$ cat config.mk
export PLATFORM = asap7
export DESIGN_NAME = alu_issue_unit
export DESIGN_NICKNAME = d
export VERILOG_FILES = /design/src/rtl/alu_pkg.sv /design/src/rtl/sync_fifo.sv /design/src/rtl/alu_issue_unit.sv
export SDC_FILE = /design/constraint.sdc
export NUM_CORES = 1
export LEC_CHECK = 0
export BUFFER_PORTS_ARGS = -buffer_cell BUFx2_ASAP7_75t_R
export CAP_MARGIN = 20
export CORE_UTILIZATION = 36
export CORNER = TC
export CTS_CLUSTER_DIAMETER = 50
export DETAILED_ROUTE_END_ITERATION = 8
export SLEW_MARGIN = 20
export SYNTH_ARGS = -nofsm -noshare
export SYNTH_HDL_FRONTEND = slang
export SYNTH_HIERARCHICAL = 1
export SYNTH_MINIMUM_KEEP_SIZE = 0
export SYNTH_SLANG_ARGS = --single-unit
$ cat constraint.sdc
# times in ps, capacitances in fF
create_clock -name CLK -period 310 [get_ports CLK]
set_input_delay 31 -clock CLK [delete_from_list [all_inputs] [get_ports CLK]]
set_output_delay 31 -clock CLK [all_outputs]
set_load 2 [all_outputs]
$ cat src/rtl/alu_pkg.sv
`default_nettype none
// ============================================================================
// Module   : alu_pkg
// Brief    : Shared ALU select codes, default widths and response-entry layout.
// Revision : 1.0
// ============================================================================
package alu_pkg;

    localparam int DEFAULT_WIDTH = 32;
    localparam int DEFAULT_TAG_W = 4;
    localparam int DEFAULT_DEPTH = 4;

    // Select codes are carried opaquely; the issue unit never decodes them.
    localparam logic [2:0] ALU_SEL_ADD  = 3'b000;
    localparam logic [2:0] ALU_SEL_SUB  = 3'b001;
    localparam logic [2:0] ALU_SEL_AND  = 3'b010;
    localparam logic [2:0] ALU_SEL_OR   = 3'b011;
    localparam logic [2:0] ALU_SEL_XOR  = 3'b100;
    localparam logic [2:0] ALU_SEL_SLT  = 3'b101;
    localparam logic [2:0] ALU_SEL_SHF  = 3'b110;
    localparam logic [2:0] ALU_SEL_PASS = 3'b111;

    // Response entry packs {result, zero, tag} with the tag in the low bits.
    function automatic int rsp_entry_w(input int width, input int tag_w);
        return width + 1 + tag_w;
    endfunction

endpackage
`default_nettype wire

$ cat src/rtl/sync_fifo.sv
`default_nettype none
// ============================================================================
// Module   : sync_fifo
// Brief    : Show-ahead synchronous FIFO with occupancy count, async low reset.
// Revision : 1.0
// ============================================================================
module sync_fifo #(
    parameter int WIDTH = 8,
    parameter int DEPTH = 4
) (
    input  logic                     CLK,
    input  logic                     RESET,
    input  logic                     push,
    input  logic [WIDTH-1:0]         push_data,
    input  logic                     pop,
    output logic [WIDTH-1:0]         pop_data,
    output logic                     valid,
    output logic [$clog2(DEPTH):0]   count
);

    localparam int AW = $clog2(DEPTH);
    localparam int CW = AW + 1;
    localparam logic [CW-1:0] FULL_COUNT = CW'(DEPTH);

    logic [WIDTH-1:0] mem [DEPTH];
    logic [AW-1:0]    wr_ptr;
    logic [AW-1:0]    rd_ptr;
    logic             do_push;
    logic             do_pop;

    assign valid   = (count != '0);
    assign do_pop  = pop && valid;
    // A push into a full queue is only legal when the head leaves the same cycle.
    assign do_push = push && ((count != FULL_COUNT) || do_pop);

    // Head reads as zero while empty so the response bus is clean after reset.
    assign pop_data = valid ? mem[rd_ptr] : '0;

    always_ff @(posedge CLK or negedge RESET) begin
        if (!RESET) begin
            wr_ptr <= '0;
            rd_ptr <= '0;
            count  <= '0;
        end else begin
            if (do_push) wr_ptr <= wr_ptr + 1'b1;
            if (do_pop)  rd_ptr <= rd_ptr + 1'b1;
            case ({do_push, do_pop})
                2'b10:   count <= count + 1'b1;
                2'b01:   count <= count - 1'b1;
                default: count <= count;
            endcase
        end
    end

    always_ff @(posedge CLK) begin
        if (do_push) mem[wr_ptr] <= push_data;
    end

endmodule
`default_nettype wire

$ cat src/rtl/alu_issue_unit.sv
`default_nettype none
// ============================================================================
// Module   : alu_issue_unit
// Brief    : Registers requests onto the ALU and queues tagged results in order.
// Revision : 1.0
// ============================================================================
module alu_issue_unit
    import alu_pkg::*;
#(
    parameter int WIDTH = DEFAULT_WIDTH,
    parameter int TAG_W = DEFAULT_TAG_W,
    parameter int DEPTH = DEFAULT_DEPTH
) (
    input  logic             CLK,
    input  logic             RESET,
    input  logic             req_valid,
    output logic             req_ready,
    input  logic [WIDTH-1:0] req_data1,
    input  logic [WIDTH-1:0] req_data2,
    input  logic [2:0]       req_select,
    input  logic             req_rotate,
    input  logic [TAG_W-1:0] req_tag,
    output logic [WIDTH-1:0] alu_data1,
    output logic [WIDTH-1:0] alu_data2,
    output logic [2:0]       alu_select,
    output logic             alu_rotate,
    input  logic [WIDTH-1:0] alu_result,
    input  logic             alu_zero,
    output logic             rsp_valid,
    input  logic             rsp_ready,
    output logic [WIDTH-1:0] rsp_result,
    output logic             rsp_zero,
    output logic [TAG_W-1:0] rsp_tag,
    output logic             busy
);

    localparam int CW      = $clog2(DEPTH) + 1;
    localparam int ENTRY_W = rsp_entry_w(WIDTH, TAG_W);
    localparam logic [CW:0] DEPTH_C = (CW + 1)'(DEPTH);

    logic               inflight;
    logic [TAG_W-1:0]   tag_q;
    logic [CW-1:0]      count;
    logic [CW:0]        occupancy;
    logic [ENTRY_W-1:0] head;
    logic               accept;

    // The in-flight op already owns a slot, so the capture push can never overflow.
    assign occupancy = {1'b0, count} + {{CW{1'b0}}, inflight};
    assign req_ready = (occupancy < DEPTH_C);
    assign accept    = req_valid && req_ready;
    assign busy      = inflight || (count != '0);

    always_ff @(posedge CLK or negedge RESET) begin
        if (!RESET) begin
            alu_data1  <= '0;
            alu_data2  <= '0;
            alu_select <= ALU_SEL_ADD;
            alu_rotate <= 1'b0;
            tag_q      <= '0;
            inflight   <= 1'b0;
        end else begin
            inflight <= accept;
            if (accept) begin
                alu_data1  <= req_data1;
                alu_data2  <= req_data2;
                alu_select <= req_select;
                alu_rotate <= req_rotate;
                tag_q      <= req_tag;
            end
        end
    end

    sync_fifo #(
        .WIDTH (ENTRY_W),
        .DEPTH (DEPTH)
    ) u_rsp_fifo (
        .CLK       (CLK),
        .RESET     (RESET),
        .push      (inflight),
        .push_data ({alu_result, alu_zero, tag_q}),
        .pop       (rsp_ready),
        .pop_data  (head),
        .valid     (rsp_valid),
        .count     (count)
    );

    assign {rsp_result, rsp_zero, rsp_tag} = head;

endmodule
`default_nettype wire

* Word-level counts from Yosys, hierarchy flattened *
Memories as Yosys holds them, arrays and structs flattened.
Index checks and enable logic that the tools add are counted.

cells by class
  add/subtract/negate cells = 5
  order comparisons = 1
  eq/ne operators = 3
  mux-type cells = 4
  reduce and logical (&&, ||, !) cells = 7

operator list
  kind                                                                          count
  37-bit two-way mux                                                            1
  3-bit one-hot mux with 2 select lines                                         1
  2-bit by 1-bit adder with 2-bit output, second input constant                 2
  3-bit by 1-bit adder with 4-bit output                                        1
  4-bit by 3-bit less-than comparator with 1-bit output, second input constant  1
  3-bit by 1-bit adder with 3-bit output, second input constant                 1
  1-bit logical AND                                                             3
  3-bit != test, second input constant                                          1
  3-bit nonzero test                                                            1
  3-bit by 1-bit subtractor with 3-bit output, second input constant            1
  2-bit by 1-bit == test with 1-bit output, second input constant               1
  2-bit == test, second input constant                                          1
  1-bit logical OR                                                              2
  1-bit two-way mux                                                             2
  2-bit nonzero test                                                            1

word-level totals
  register bits after elaboration = 80
  memory bits (writable) = 148
  bits of input ports = 109
  output and inout bits = 108
  word-level logic and storage cells = 30
  memories = 1

memories
  memory          depth  bits a word  read ports  clocked after Yosys merged registers in  wr ports  RTL line         source
  u_rsp_fifo.mem  4      37           1           0                                        1         sync_fifo.sv:25  logic [WIDTH-1:0] mem [DEPTH];

* Depth between registers and ports, before layout *
Gate-level depths: netlist of the first run.

  depth after elaboration = 6
  gate-level depth with buffers = 8
  gate-level depth less buffers = 5

* Modules after synthesis *
Netlist of the first run, hierarchy kept.

modules (own cells, without submodules)
  module          instances  cells each  area an instance (um^2)  sequential area each (um^2)
  sync_fifo       1          824         105.355                  45.810
  alu_issue_unit  1          329         51.190                   27.673

* Worst setup path after synthesis of the first run *
No wires, ideal clock.

  kind = register to register
  from = register inflight
  to = memory u_rsp_fifo/mem[0][18] (netlist name)
  library setup time = 20.1 ps
  arrival = 236.7 ps
  data required time = 289.9 ps
  slack = 53.2 ps
  cell stages (with the launch flop) = 9
  path buffers = 3
  clock period less this slack = 256.8 ps
  cell sequence = DFFASRHQNx1 > INVx3 > BUFx3 > AND2x2 > OA211x2 > BUFx6f > BUFx3 > NOR2x1 > AO21x1

on the way
  word-level cells in the longest chain between the ends = 3

RTL lines
  element                                  RTL line              source
  start: declaration                       alu_issue_unit.sv:41  logic inflight;
  start signal: assignment                 alu_issue_unit.sv:63  inflight <= accept;
  1-bit logical AND                        sync_fifo.sv:34       assign do_push = push && ((count != FULL_COUNT) || do_pop);
  1-bit two-way mux                        sync_fifo.sv:56       if (do_push) mem[wr_ptr] <= push_data;
  1-bit two-way mux (not written as such)  sync_fifo.sv:56
  end: declaration                         sync_fifo.sv:25

Every way passes these cells.

* Final worst setup path of the first run *
  from = register u_rsp_fifo.rd_ptr[0]
  to = output rsp_tag[3]

on the way
  word-level cells in the longest chain between the ends = 2

RTL lines
  element                   RTL line              source
  start: declaration        sync_fifo.sv:27       logic [AW-1:0] rd_ptr;
  start signal: assignment  sync_fifo.sv:46       if (do_pop) rd_ptr <= rd_ptr + 1'b1;
  memory 4 x 37 bit         n/a
  37-bit two-way mux        sync_fifo.sv:37       assign pop_data = valid ? mem[rd_ptr] : '0;
  end: declaration          alu_issue_unit.sv:33  output logic [TAG_W-1:0] rsp_tag,

Every way passes these cells.

==> results.toml, run 1 <==
[run_status]
violations = "negative setup slack"
outcome = "complete, but fails checks"

[global_routing]
grt_pass1_vias = 12000
grt_max_degree = 81
grt_pass1_wl_mm = 6.28
busiest_layer = "M2"
grtUsagem2 = 0.215
grtUsagem4 = 0.0371
grt_overflow = 0
grt_util_m3 = 0.175
track_usage = 0.0908

[setup_path]
cp_max_fo = 24
crit-reg2reg-capture = "u_rsp_fifo/mem[2][26]"
rr_worst_depth = 8
timing.rr.start = "u_rsp_fifo/count[2]"
critical_path_class = "reg -> out"
end_kind = "output port"
start_kind = "flop"
cp.arrival_ps = 329
required_ps = 279
r2r_setup_slack_ps = -0.1

[flow_run]
cap_violations = 0

[route]
dr.pass1.iters = 4
num_vias = 13100
drcViolationCount = 0
drt-total-wl_mm = 4.12
dr.first_iter.drc_count = 279
routedWlPerCell_microns = 2.09
wl_m3_mm = 1.91
route.antenna.remaining_nets = 0
m2Wirelength_mm = 1.62
vias_per_cell = 6.67
m4WireLength_microns = 462

[floorplan]
ios = 217
start_util = 0.367
fp.dieW_microns = 22.9
fp.dieArea_sq_um = 522
die_h_microns = 22.9
row_count = 76
core_area_sq_um = 427

[sta]
drv_slew = 0
timing.final.ws_setup_ps = -49.6
relSlewSlack = 0.541
final.min_clock_period_ps = 360
hold_viol = 0
post-route-period-util = 1.16
fmax_mhz = 2780
rsz0062_at_grt = "true"
holdWs_ps = 6.34
fin_worst_skew_ps = 7.16
worst_slew_pin_slew_ps = 147
setup_viol = 39

[clocking]
cts_sinks = 228
htreeDepth = 1
clock_latency_ps = 102
clk_pin_slew_ps = 16
cts_tree = "built"
numCtsBuffers = 29
clk_path_buf_depth = 3
cts-root-buf = "BUFx4"

[cells_and_area]
nFillCells = 2100
layout-drive-gt1-share = 0.527
fin_nets = 1912
final_cells = 1971
syn_to_final_growth_pct = 37.8
num_antenna_cells = 0

[power_and_ir_drop]
pwr-share-comb = 0.527
p_leak_nw = 176
switchingPower_w = 0.00174
p_seq_frac = 0.333
vdd_ir_drop_max_mv = 8.57
power.share.clock = 0.140
p_per_area_nw_per_um2 = 23600
swShare = 0.341
power.internal_w = 0.00336

[place]
dp.cells = 1527
place_congestion = 0.549
port_buffers = 216
hpwl_mm = 2.19

[logic_synthesis]
synth_top_area_frac = 0.276
netlist_instances = 1153
synth_area_leaders = "DFFHQNx1, DFFASRHQNx1, AO22x2"
yosysSeqAreaShare = 0.469
async_flop_share = 0.351
ys_warn_count = 33
yosys_most_used_dff = "DFFHQNx1"
ys_ff_latch = 228
synth_area_per_cell_sq_um = 0.136
synth_commonest_cells = "INVx1, DFFHQNx1, AND3x1"
synth_cell_types = 34
synthMostInstantiatedCell = "INVx1"
synth_area_leader_cell = "DFFHQNx1"
netlist_area_sq_um = 157

[min_path]
hold_path.class = "in -> reg"
hold-path-cell-count = 5
worst_hold_startpoint = "alu_result[1]"
min_to = "u_rsp_fifo/mem[0][6]"
[layout make-up]
class                           instances  area [sq um]  area share
Tap cell                              152          4.43      0.0205
Clock inverter                          2         0.190    0.000878
Timing Repair Buffer                  638          52.4       0.243
Tie cell                               80          3.50      0.0162
Multi-Input combinational cell        666          67.9       0.315
Inverter                              160          7.20      0.0334
Clock buffer                           45          6.63      0.0307
Sequential cell                       228          73.5       0.341
[flip-flops by register name (all words and copies together), names as in the netlist]
register,cells
u_rsp_fifo/mem,148
alu_data1,32
alu_data2,32
tag_q,4
alu_select,3
u_rsp_fifo/count,3
u_rsp_fifo/rd_ptr,2
u_rsp_fifo/wr_ptr,2
alu_rotate,1
inflight,1
[metal layers]
| metal | part of all wire | vias up |
|---|---|---|
| M3 | 0.46 | 801 |
| M4 | 0.11 | 137 |
| M5 | 0.029 | 2 |
| M2 | 0.39 | 7116 |
| M6 | 0 | 0 |
| M1 | - | 5091 |
| M7 | 0 | - |
[cell families (layout without fill, tap and decap cells)]
kind of cell / Yosys count / count (layout) / share of synthesized area
buffers and inverters: 257 / 845 / 0.102
XOR/XNOR: 5 / 5 / 0.00512
AND/OR/NAND/NOR: 318 / 318 / 0.179
other: 2 / 80 / 0.000559
flip-flops: 228 / 228 / 0.469
AO/OA/AOI/OAI: 343 / 343 / 0.244
[cell usage in the layout (no fill, tap or decap), drive strengths merged]
| cell type | netlist | layout |
|---|---|---|
| OA21 | 75 | 75 |
| OR2 | 2 | 2 |
| AND3 | 113 | 113 |
| AO21 | 113 | 113 |
| AND2 | 5 | 5 |
| AND4 | 1 | 1 |
| DFFHQN | 148 | 148 |
| DFFASRHQN | 80 | 80 |
| AO32 | 1 | 1 |
| TIEHI | 2 | 80 |
| INV | 160 | 162 |
| BUF | 97 | 683 |
| OAI21 | 1 | 1 |
| NAND2 | 79 | 79 |
| OA211 | 78 | 78 |
| AO211 | 2 | 2 |
| OR3 | 40 | 40 |
| AOI22 | 1 | 1 |
| OR4 | 1 | 1 |
| NOR2 | 76 | 76 |
| OR5 | 1 | 1 |
| AO22 | 71 | 71 |
| XNOR2 | 5 | 5 |
| AOI21 | 1 | 1 |
[worst max-delay path, stage by stage (launching register included)]
cell	delay, ps
DFFASRHQNx1	65
BUFx6f	32
BUFx8	36
OA211x2	37
OA21x2	26
BUFx2	22
[how the worst max path moves through the flow]
stage	start	to	cells after the start
floorplan	inflight	u_rsp_fifo/mem[0][18]	8
global placement	u_rsp_fifo/count[1]	alu_select[2]	6
detailed placement	u_rsp_fifo/count[1]	alu_data2[22]	6
CTS	u_rsp_fifo/rd_ptr[0]	rsp_result[19]	6
global route	u_rsp_fifo/rd_ptr[0]	rsp_tag[2]	6
finish	u_rsp_fifo/rd_ptr[0]	rsp_tag[3]	5
[power groups by stage]
| stage | sequential [W] | combinational [W] | clock (W) |
|---|---|---|---|
| global placement | 0.00172 | 0.00219 | 0 |
| detailed placement | 0.00172 | 0.00220 | 0 |
| floorplan | 0.00170 | 0.00181 | 0 |
| finish | 0.00170 | 0.00269 | 0.000714 |
| global route | 0.00172 | 0.00282 | 0.000755 |
| CTS | 0.00169 | 0.00259 | 0.000724 |
[repair_timing]
| action | CTS | global route |
|---|---|---|
| hold buffers | 319 | 51 |
| hold endpoints to repair | 288 | 53 |
| pin swaps | 1 | 6 |
| setup buffers | 8 | 8 |
| setup endpoints to repair | 40 | 42 |
| gates cloned | 9 | 3 |
[stage by stage]
stage	area, sq um	power, W	utilization	TNS [ps]	setup slack, ps
after floorplan	160	0.00351	-	0	53.2
after global placement	175	0.00391	0.409	0	34.4
after detailed placement	175	0.00392	0.409	0	30.0
after CTS	209	0.00501	0.490	-1685	-48.8
after global routing	216	0.00529	0.506	-2273	-64.1
final	216	0.00510	0.506	-1587	-49.6
(Power assumes the default switching activity.)
==> run 2: changes to the inputs <==
- PLACE_DENSITY_LB_ADDON: not set -> 0.12
- SYNTH_HIERARCHICAL: 1 -> not set
- SYNTH_MINIMUM_KEEP_SIZE: 0 -> not set
==> results.toml, run 2 <==
[setup_path]
max_stage_delay_ps = 59
required_ps = 279
end_kind = "output port"
cp.buffers_inverters = 3
critical_path_class = "reg -> out"
cp_top_family = "buffers and inverters"
cp_max_fo = 26
timing.rr.start = "u_rsp_fifo.count[1]"
cp_slowest_cell = "DFFASRHQNx1"
crit_chain = "BUFx6f, BUFx24, NAND2x1, OA211x2, OA21x2, BUFx3"
cp.arrival_ps = 327
start_kind = "flop"
startpoint = "u_rsp_fifo.rd_ptr[0]"

[sta]
hold_viol = 0
worst_slew_pin_slew_ps = 116
fmax_mhz = 2800
setup_viol = 37
timing.final.ws_setup_ps = -47.7
rsz0062_at_grt = "true"
drv_slew = 0
final.min_clock_period_ps = 358
post-route-period-util = 1.15
fin_worst_skew_ps = 7.48
relSlewSlack = 0.637

[cells_and_area]
top_register = "u_rsp_fifo.mem"
biggestRegsByFlops = "u_rsp_fifo.mem: 148 flops, alu_data1: 32 flops, alu_data2: 32 flops"
largest_reg_flops = 148
final_area_sq_um = 217
syn_to_final_growth_pct = 42.0
fin_nets = 1980
final_cell_mix = "BUFx2, NOR2x1, INVx1"
nFillCells = 2170
layout_commonest_cell = "BUFx2"
layout-drive-gt1-share = 0.506
num_antenna_cells = 0
final_cells = 2042
post-route-util = 0.521

[clocking]
cts_sinks = 228
cts_tree = "built"
clock_latency_ps = 102
numCtsBuffers = 29
cts-root-buf = "BUFx4"
clk_path_buf_depth = 3
clk_pin_slew_ps = 16
htreeDepth = 1

[min_path]
worst_hold_startpoint = "alu_result[29]"
hold_path.class = "in -> reg"

[power_and_ir_drop]
p_leak_nw = 173
vdd_ir_drop_max_mv = 8.40
p_per_area_nw_per_um2 = 25300

[logic_synthesis]
synth_area_leader_cell = "DFFHQNx1"
yosysSeqAreaShare = 0.482
netlist_area_sq_um = 153
synth_commonest_cells = "NOR2x1, INVx1, AO21x1"
ys_ff_latch = 228
synth_top_area_frac = 0.283
netlist_instances = 1137
synth_area_leaders = "DFFHQNx1, DFFASRHQNx1, NOR2x1"
async_flop_share = 0.351
synth_area_per_cell_sq_um = 0.134
synth_cell_types = 28
ys_warn_count = 1
synthMostInstantiatedCell = "NOR2x1"
yosys_most_used_dff = "DFFHQNx1"

[global_routing]
grt_pass1_vias = 11200
grt_overflow = 0
grt_pass1_wl_mm = 5.53
grt_max_degree = 63
track_usage = 0.0828

[floorplan]
die_h_microns = 22.6
fp.dieW_microns = 22.6
core_area_sq_um = 416
row_count = 75
fp.dieArea_sq_um = 510
ios = 217
start_util = 0.367

[run_status]
outcome = "complete, but fails checks"
violations = "negative setup slack"

[route]
drcViolationCount = 0
routedWlPerCell_microns = 1.81
route.antenna.remaining_nets = 0
vias_per_cell = 6.04
dr.pass1.iters = 4
dr.first_iter.drc_count = 234
drt-total-wl_mm = 3.70
num_vias = 12300

[place]
dp.cells = 1528
place_congestion = 0.545
placed_cell_area_sq_um = 171
port_buffers = 216
hpwl_mm = 2.09

[flow_run]
cap_violations = 0
-- run 2: layer usage --
layer | global-route usage | routed length (microns)
M2 | 0.183 | 1440
M6 | 0 | 0
M7 | 0 | 0
M3 | 0.169 | 1780
M5 | 0.0203 | 111
M4 | 0.0324 | 371
-- run 2: final cells by class --
| type | count | area, sq um | area share |
|---|---|---|---|
| Inverter | 158 | 6.91 | 0.0319 |
| Tie cell | 80 | 3.50 | 0.0161 |
| Clock buffer | 50 | 7.90 | 0.0365 |
| Multi-Input combinational cell | 665 | 62.9 | 0.290 |
| Timing Repair Buffer | 709 | 57.4 | 0.265 |
| Tap cell | 150 | 4.37 | 0.0202 |
| Clock inverter | 2 | 0.146 | 0.000673 |
| Sequential cell | 228 | 73.5 | 0.339 |
-- run 2: path summary, 6_finish.rpt --
path | to | cells after the start | slack (ps)
setup / recovery | rsp_result[0] | 6 | -48
hold / removal | u_rsp_fifo.mem[2][34] | 5 | 7
setup reg to reg | alu_data1[2] | 8 | 10
hold reg to reg | u_rsp_fifo.mem[1][2] | 2 | 68
max in group asynchronous | alu_data1[22] | 6 | 264
min in group asynchronous | alu_data2[29] | 5 | 7
-- run 2: what timing repair did --
| action | CTS | global route |
|---|---|---|
| setup buffers | 8 | 5 |
| setup endpoints to repair | 39 | 39 |
| hold endpoints to repair | 233 | 131 |
| hold buffers | 320 | 117 |
| resized for setup | 56 | 20 |
| cloned | 10 | 3 |
| pin swaps | 3 | 4 |
-- run 2: logic make-up (layout without fill, tap and decap cells) --
| logic type | Yosys count | after routing | share of synthesized area |
|---|---|---|---|
| compound gates | 347 | 347 | 0.226 |
| simple gates | 314 | 314 | 0.181 |
| buf+inv | 243 | 919 | 0.107 |
| flops | 228 | 228 | 0.482 |
| xor+xnor | 4 | 4 | 0.00420 |
| other cells | 1 | 80 | 0.000287 |
-- run 2: metrics by stage --
stage / setup WS [ps] / power (W) / TNS (ps) / hold slack [ps]
floorplan: 62.1 / 0.00377 / 0 / 9.84
global placement: 40.2 / 0.00417 / 0 / 54.8
detailed placement: 35.6 / 0.00418 / 0 / 55.6
CTS: -47.3 / 0.00540 / -1617 / -47.7
global route: -60.2 / 0.00571 / -2078 / 0.104
finish: -47.7 / 0.00549 / -1477 / 6.86
-- run 2: worst reg2reg max path: cells and delay by family, from the launching register on --
kind | cells | stage delay [ps]
compound gates | 2 | 55
flops | 1 | 59
simple gates | 2 | 64
buf+inv | 4 | 113
-- run 2: power breakdown --
group / internal (W) / leakage (nW) / switching (W)
clock: 0.000480 / 10.8 / 0.000322
sequential: 0.00156 / 47.8 / 0.000310
combinational: 0.00159 / 115 / 0.00122
total: 0.00364 / 173 / 0.00185
